### src/rtl/perf_counter_bank.sv
// perf_counter_bank: NUM_CNT performance counters of CNT_W bits each.
// Counter 0 counts cycles and is frozen by halt. Counters 1.. count pulses on ev[i].
// Each counter has a per-counter inhibit bit and a sticky overflow flag.
// Counters are read and written as 32-bit halves selected by index plus a half-select bit.
//
// Read protocol: rd_en is a single-cycle request with no back-pressure.
//   The request is sampled on a clock edge.
//   rd_data then shows the pre-edge counter value from that edge onward.
//   rd_data holds that value until the next rd_en.
//
// Coherent 64-bit reads (SNAPSHOT=1):
//   A low-half read also captures the counter's high half in a shadow register.
//   A later high-half read of the same index returns the shadow, not the live value.
//   A write to the shadowed counter invalidates the shadow.
module perf_counter_bank #(
  parameter int NUM_CNT  = 4,
  parameter int CNT_W    = 64,
  parameter int SNAPSHOT = 1,
  parameter int IDX_W    = 4
) (
  input  logic               clk,
  input  logic               resetn,
  input  logic               halt,
  input  logic [NUM_CNT-1:0] ev,
  input  logic               rd_en,
  input  logic [IDX_W-1:0]   rd_idx,
  input  logic               rd_hi,
  output logic [31:0]        rd_data,
  input  logic               wr_en,
  input  logic [IDX_W-1:0]   wr_idx,
  input  logic               wr_hi,
  input  logic [31:0]        wr_data,
  input  logic               inh_wr,
  input  logic [NUM_CNT-1:0] inh_data,
  output logic [NUM_CNT-1:0] inh_q,
  output logic [NUM_CNT-1:0] ovf
);

  // The high half of a counter only exists when the counter is wider than 32 bits.
  localparam bit HI_WRITABLE = (CNT_W > 32);

  logic [CNT_W-1:0]   cnt_q [NUM_CNT];
  logic [CNT_W-1:0]   cnt_d [NUM_CNT];
  logic [NUM_CNT-1:0] ovf_q, ovf_d;
  logic [31:0]        rd_data_q, rd_data_d;
  logic [31:0]        shadow_q, shadow_d;
  logic [IDX_W-1:0]   shadow_idx_q, shadow_idx_d;
  logic               shadow_vld_q, shadow_vld_d;
  logic               wr_ok;
  logic [63:0]        rd_full;
  logic               snap_hit;

  // Zero-extend a counter value to the 64-bit architectural view.
  function automatic logic [63:0] widen(input logic [CNT_W-1:0] v);
    logic [63:0] w;
    w = '0;
    w[CNT_W-1:0] = v;
    return w;
  endfunction

  // Compute the next value and overflow flag of each counter.
  // A write takes priority over that cycle's increment.
  always_comb begin
    logic [63:0] full;
    logic        inc;
    logic        wr_hit;
    wr_ok = wr_en && (!wr_hi || HI_WRITABLE);
    ovf_d = ovf_q;
    for (int i = 0; i < NUM_CNT; i++) begin
      full     = widen(cnt_q[i]);
      inc      = (i == 0) ? (!halt && !inh_q[0]) : (ev[i] && !inh_q[i]);
      wr_hit   = wr_ok && (wr_idx == IDX_W'(i));
      cnt_d[i] = cnt_q[i];
      if (wr_hit) begin
        if (wr_hi) full[63:32] = wr_data;
        else       full[31:0]  = wr_data;
        cnt_d[i] = full[CNT_W-1:0];
        ovf_d[i] = 1'b0;
      end else if (inc) begin
        cnt_d[i] = cnt_q[i] + CNT_W'(1);
        if (&cnt_q[i]) ovf_d[i] = 1'b1;
      end
    end
  end

  // Select the read word from the pre-update counters and the snapshot shadow.
  // A new low-half read refreshes the shadow.
  always_comb begin
    rd_full = '0;
    for (int i = 0; i < NUM_CNT; i++) begin
      if (rd_idx == IDX_W'(i)) rd_full = widen(cnt_q[i]);
    end
    snap_hit     = (SNAPSHOT != 0) && shadow_vld_q && (shadow_idx_q == rd_idx);
    rd_data_d    = rd_hi ? (snap_hit ? shadow_q : rd_full[63:32]) : rd_full[31:0];
    shadow_d     = shadow_q;
    shadow_idx_d = shadow_idx_q;
    shadow_vld_d = shadow_vld_q && !(wr_ok && (wr_idx == shadow_idx_q));
    if (rd_en && !rd_hi) begin
      shadow_d     = rd_full[63:32];
      shadow_idx_d = rd_idx;
      shadow_vld_d = !(wr_ok && (wr_idx == rd_idx));
    end
  end

  // Counter and overflow state; reset overrides writes and events.
  always_ff @(posedge clk) begin
    if (!resetn) begin
      cnt_q <= '{default: '0};
      ovf_q <= '0;
    end else begin
      cnt_q <= cnt_d;
      ovf_q <= ovf_d;
    end
  end

  // Inhibit mask; the cycle in which inh_wr is asserted still uses the old mask.
  always_ff @(posedge clk) begin
    if (!resetn)     inh_q <= '0;
    else if (inh_wr) inh_q <= inh_data;
  end

  // Registered read data and snapshot shadow, both updated only on a read request.
  always_ff @(posedge clk) begin
    if (!resetn) begin
      rd_data_q    <= '0;
      shadow_q     <= '0;
      shadow_idx_q <= '0;
      shadow_vld_q <= 1'b0;
    end else begin
      if (rd_en) rd_data_q <= rd_data_d;
      if (rd_en && !rd_hi) begin
        shadow_q     <= shadow_d;
        shadow_idx_q <= shadow_idx_d;
      end
      shadow_vld_q <= shadow_vld_d;
    end
  end

  assign rd_data = rd_data_q;
  assign ovf     = ovf_q;

endmodule

### config.mk
export PLATFORM = ihp-sg13g2
export DESIGN_NAME = perf_counter_bank
export DESIGN_NICKNAME = d
export VERILOG_FILES = /design/src/rtl/perf_counter_bank.sv
export SDC_FILE = /design/constraint.sdc
export NUM_CORES = 1
export LEC_CHECK = 0
export ABC_AREA = 1
export BUFFER_PORTS_ARGS = -buffer_cell sg13g2_buf_2
export CAP_MARGIN = 20
export CORE_MARGIN = 30
export CORE_UTILIZATION = 40
export CTS_CLUSTER_DIAMETER = 50
export CTS_CLUSTER_SIZE = 8
export DETAILED_ROUTE_END_ITERATION = 10
export GPL_TIMING_DRIVEN = 0
export PLACE_DENSITY = 0.57
export SKIP_LAST_GASP = 1
export SYNTH_ARGS = -nofsm -noshare
export SYNTH_HDL_FRONTEND = slang
export SYNTH_SLANG_ARGS = --single-unit
### constraint.sdc
create_clock -name clk -period 3.3 [get_ports clk]
set_input_delay 0.66 -clock clk [delete_from_list [all_inputs] [get_ports clk]]
set_output_delay 0.66 -clock clk [all_outputs]
set_load 0.02 [all_outputs]
==> results of run 1 <==
## report_power, final
group          total [mW]  internal [mW]  switching [mW]
Sequential           5.98           5.83           0.153
Clock                6.57           4.69            1.88
Combinational        1.26          0.379           0.884
## layer usage
layer / up-vias / wire length, um / global-route usage [%]
Metal5: - / 915 / 0.194
Metal4: 56 / 16900 / 2.13
Metal3: 1782 / 70100 / 22.3
Metal2: 12689 / 67400 / 30.4
Metal1: 12597 / - / -
## state kept, by name, summed over array words and instances, names as in the netlist
name,cells
ovf,4
shadow_idx_q,4
inh_q,4
shadow_vld_q,1
rd_data,32
shadow_q,32
cnt_q,256
## placed cells by master, fill, tap and decap left out, types with 16 or more instances in the layout
master,synthesis,layout
nand3b_1,20,20
inv_2,4,16
a221oi_1,148,148
inv_4,3,18
o21ai_1,258,258
buf_8,14,19
a21oi_2,1,16
buf_16,0,102
dfrbpq_1,333,325
and2_1,27,27
nand4_1,45,45
nor2b_1,31,30
nor3_1,62,48
a22oi_1,122,122
xnor2_1,37,37
nand3_1,219,219
nand2b_1,47,46
a21oi_1,437,422
inv_1,334,341
nor2_1,155,138
buf_2,13,78
buf_1,313,742
nand2_2,19,38
tiehi,1,333
nor2_2,20,37
nand2_1,409,390
nor3_2,10,24
## logic make-up (layout without fill, tap and decap cells)
| logic type | after synthesis | after routing | synth area share (%) |
|---|---|---|---|
| flip-flops | 333 | 333 | 39.8 |
| AO/OA/AOI/OAI | 979 | 979 | 24.3 |
| buffers and inverters | 695 | 1328 | 11.7 |
| AND/OR/NAND/NOR | 1089 | 1089 | 22.5 |
| other | 1 | 333 | 0.0177 |
| XOR/XNOR | 46 | 46 | 1.63 |
## through the flow
step / utilization [%] / TNS (ns) / instances
after global placement: 43.3 / -1.82 / 3532
final: 51.7 / -0.193 / 4108
after global routing: 51.7 / -5.37 / 4108
after floorplan: - / 0 / 3475
after CTS: 50.1 / -0.194 / 3920
after detailed placement: 44.6 / -6.51 / 3720
## path summary, 6_finish.rpt
kind / slack [ns] / end / startpoint
worst max-delay path: -0.06 / cnt_q[220] / cnt_q[192]
worst min-delay path: 0.30 / ovf[2] / ovf[2]
worst max register to register: -0.06 / cnt_q[220] / cnt_q[192]
worst min register to register: 0.30 / ovf[2] / ovf[2]
## area by class of cell
cell class / instances / area, um^2 / share of cell area [%]
multi-input cells: 2114 / 20200 / 38.5
flip-flops and latches: 333 / 16300 / 31.1
clock buffers: 109 / 4790 / 9.13
repair buffers: 498 / 3750 / 7.14
clock inverters: 34 / 281 / 0.536
tie cells: 333 / 2420 / 4.61
inverters: 341 / 1890 / 3.60
plain buffers: 346 / 2800 / 5.34
## worst min-delay path: cells and delay by family (launching register included)
family	cells	cell delay (ns)
buffers and inverters	1	0.03
AO/OA/AOI/OAI	1	0.06
flip-flops	1	0.17
## timing repair
action,in CTS,in global routing
pin swaps,17,93
setup buffers,57,204
gates resized for setup,8,81
setup endpoints to repair,47,90
==> results.json, run 1 <==
{
  "status": "finished, violations left",
  "violations": "max-fanout violations, negative setup slack",
  "setup_viol": 7,
  "crit_arrival_ns": 3.55,
  "drtIter0Drc": 2560,
  "place_ws_ns": -0.358,
  "synthTopCellsByCount": "a21oi_1 (437), nand2_1 (409), inv_1 (334)",
  "yosys.area.top_type": "dfrbpq_1",
  "cp_top_family": "simple AND/OR/NAND/NOR gates",
  "start_util_pct": 40.4,
  "area_delta_synth_final_pct": 28.0,
  "drive_gt1_share_pct": 9.23,
  "coreArea_mm2": 0.102,
  "peakVddDrop_mv": 19.7,
  "dieArea_mm2": 0.144,
  "cts_buffer_depth": 3,
  "diodes": 0,
  "io_pins": 96,
  "worst-setup-path-type": "flip-flop to flip-flop",
  "row_count": 84,
  "fillers": 6123,
  "ys_top_cells_by_area": "dfrbpq_1 (40%), a21oi_1 (9.7%), nand2_1 (7.2%)",
  "relSlewSlack_pct": 75.7,
  "fin_skew_ns": 0.0176,
  "cp_num_buf_inv": 16,
  "slew_violations": 0,
  "clk_pin_slew_worst_paths_ns": 0.02,
  "crit_top_cell": "buf_1",
  "ant_nets": 0,
  "drc_errors": 0,
  "cp_slowest_stage_delay_ns": 0.21,
  "synth-seq-cells": 333,
  "power_mw": 13.8,
  "clockRootBuffer": "buf_16",
  "path_max_fanout": 4,
  "die_w_um": 380,
  "final_nets": 4109,
  "place_area_mm2": 0.0453,
  "synthesis.area_per_instance_um2": 13.0,
  "power_density_mw_per_mm2": 263,
  "rsz0062_at_grt": "yes",
  "synth.most_common_cell": "a21oi_1",
  "fmax_ghz": 0.298,
  "worst_slack_ns": -0.0590,
  "path_depth": 34,
  "die_h_um": 380,
  "cts_hold_buf": 0,
  "syn-cell-area_mm2": 0.0410,
  "synth_top_flop_cell": "dfrbpq_1",
  "io_buffer_count": 57,
  "num_vias": 27124,
  "crit_path_start_kind": "flip-flop",
  "synth_top_area_share_pct": 39.8,
  "gp_congestion": 0.551,
  "whs_ns": 0.301,
  "ys_types": 35,
  "hold_viol": 0,
  "drv_cap": 0,
  "grt_max_degree": 17,
  "grt_pass1_vias": 24393,
  "cts.sinks": 333,
  "wl_per_cell_um": 37.8,
  "clk_latency_ns": 0.35,
  "htree_levels": 4,
  "fin_crit_ns": 3.36,
  "yosys_warnings": 1,
  "drv_fanout": 1,
  "worst_slew_pin_slew_ns": 0.609,
  "r2r_cells": 34,
  "routed_via_density": 6.60,
  "setup.worst_path.end_class": "flip-flop",
  "grt_antenna_before_repair": 0,
  "cts_tree": "built",
  "ys_seq_area_share_pct": 39.8,
  "cts_buffers": 86,
  "cpMaxStageDelayCell": "dfrbpq_2",
  "grt-ovfl-total": 0,
  "taps": 0,
  "required_ns": 3.49,
  "p_leak_nw": 3310,
  "fin_area_mm2": 0.0525,
  "syn_inst": 3143,
  "grt.total_usage_pct": 13.5,
  "dp_hpwl_um": 122000,
  "hp-class": "flip-flop to flip-flop",
  "dr.pass1.iters": 7,
  "grt_first_pass_wirelength_um": 209000,
  "hold_path_depth": 2,
  "fin_crit_sh_pct": 102,
  "wirelength_um": 155000
}
No activity file was read; power rests on OpenSTA's default activity.
==> run 2: changes to the inputs <==
Settings changed: CORE_ASPECT_RATIO from default to 1.1.
==> run 2 against run 1 <==
Net effect:
- the flow finishes with violations (max-fanout violations)
- global-route usage up 0.14 points
- sequential power hardly changed
- final cell count fell by 1.8%
- non-clock buffer count shrank 74
- flip-flop and latch count did not move
- hold slack better by 0.0037 ns
- first-iteration DRC count is 7.3% lower
- die area hardly changed
- critical endpoint is now cnt_q[252]
- largest cell class unchanged
- largest power group unchanged
==> results.json, run 2 (synthesized netlist as in run 1, its figures left out) <==
{
  "worst_slew_pin_slew_ns": 0.631,
  "area_delta_synth_final_pct": 26.8,
  "slew_violations": 0,
  "ant_nets": 0,
  "largest-register": "cnt_q",
  "gr-usage-metal2_pct": 31.0,
  "cts.sinks": 333,
  "setup.worst_path.end_class": "flip-flop",
  "num_vias": 27323,
  "drv_fanout": 1,
  "clk_pin_slew_worst_paths_ns": 0.02,
  "power_mw": 13.9,
  "cp_slowest_stage_delay_ns": 0.21,
  "drive_gt1_share_pct": 9.05,
  "violations": "max-fanout violations",
  "taps": 0,
  "cts_buffers": 85,
  "worst-setup-path-type": "flip-flop to flip-flop",
  "final_nets": 4034,
  "fin_crit_sh_pct": 99.0,
  "rsz0062_at_grt": "yes",
  "r2r_slack_ns": 0.03,
  "wirelength_um": 156000,
  "peakVddDrop_mv": 13.5,
  "start_util_pct": 40.4,
  "die_h_um": 396,
  "crit_top_cell": "nand2_2",
  "use_metal3_pct": 21.7,
  "path_max_fanout": 6,
  "fin_crit_ns": 3.27,
  "hp-class": "flip-flop to flip-flop",
  "grt-ovfl-total": 0,
  "whs_ns": 0.304,
  "postLayoutCoreUtil_pct": 51.3,
  "clockRootBuffer": "buf_16",
  "dp_hpwl_um": 124000,
  "largest_reg_flops": 256,
  "io_pins": 96,
  "layout_common_cells": "buf_1 (664), a21oi_1 (429), nand2_1 (395)",
  "drtIter0Drc": 2374,
  "grt_antenna_before_repair": 0,
  "layout_commonest_cell": "buf_1",
  "dieArea_mm2": 0.145,
  "required_ns": 3.51,
  "grt_max_degree": 17,
  "relSlewSlack_pct": 74.8,
  "crit_path_start_kind": "flip-flop",
  "status": "finished, violations left",
  "hold_viol": 0,
  "power_density_mw_per_mm2": 268,
  "drc_errors": 0,
  "wl_per_cell_um": 38.7,
  "grt_pass1_vias": 24292,
  "metal4_usage_pct": 2.83,
  "p_leak_nw": 3340,
  "crit_arrival_ns": 3.48,
  "coreArea_mm2": 0.101,
  "cpMaxStageDelayCell": "dfrbpq_2",
  "diodes": 0,
  "gp_congestion": 0.551,
  "grt_first_pass_wirelength_um": 211000,
  "setup_viol": 0,
  "fillers": 6102,
  "fmax_ghz": 0.306,
  "cts_tree": "built",
  "io_buffer_count": 57,
  "gr-max-usage-layer": "Metal2",
  "drv_cap": 0,
  "row_count": 88,
  "dr.pass1.iters": 5,
  "grt.total_usage_pct": 13.7,
  "cts_buffer_depth": 3,
  "fin_skew_ns": 0.0246,
  "clk_latency_ns": 0.35,
  "htree_levels": 4,
  "routed_via_density": 6.77,
  "die_w_um": 365
}
run 2: cell count changes in the layout (fill, tap and decap cells not counted), sizes merged:
cell	before	now
buf	953	884
inv	375	371
run 2: critical path, delay by kind of cell, from the launching register on:
kind            cells  cell delay [ns]
buf+inv             5             0.50
simple gates       26             2.35
compound gates      1             0.09
flops               1             0.21
run 2: where the power goes:
group	internal, mW	switching [mW]
registers	5.83	0.161
logic	0.381	0.893
clock network	4.77	1.87
total	11.0	2.92
run 2: path summary, 6_finish.rpt:
| kind | start | to | depth (start not counted) |
|---|---|---|---|
| hold / removal | ovf[3] | ovf[3] | 2 |
| setup reg to reg | cnt_q[192] | cnt_q[252] | 32 |
| hold reg to reg | ovf[3] | ovf[3] | 2 |
| setup / recovery | cnt_q[192] | cnt_q[252] | 32 |
run 2: stage by stage:
stage	cells	setup TNS [ns]	instance area, um^2	setup WS (ns)
floorplan	3475	0	43400	0.482
global placement	3532	-1.21	43900	-0.0976
detailed placement	3720	-5.17	45300	-0.236
CTS	3880	0	50600	0.00486
global route	4035	-3.50	52000	-0.202
finish	4035	0	52000	0.0314
run 2: cell type report:
cell class	instances	area, um^2	share of cell area [%]
Multi-Input combinational cell	2114	20200	38.8
Sequential cell	333	16300	31.4
Timing Repair Buffer	422	3230	6.21
Clock buffer	114	4890	9.41
Clock inverter	30	227	0.436
Inverter	341	1890	3.63
Buffer	348	2840	5.46
Tie cell	333	2420	4.65
run 2: repair_timing:
action	4_1_cts	5_1_grt
hold buffers	0	0
setup buffers	17	162
hold endpoints to repair	0	0
endpoints found under the setup margin	40	85
gates resized for setup	7	72
pin swaps	15	70
run 2: per-layer routing:
| metal | vias to the layer above | routed length, um |
|---|---|---|
| Metal5 | - | 1290 |
| Metal3 | 1965 | 68600 |
| Metal2 | 12816 | 65900 |
| Metal4 | 82 | 20400 |
| Metal1 | 12460 | - |
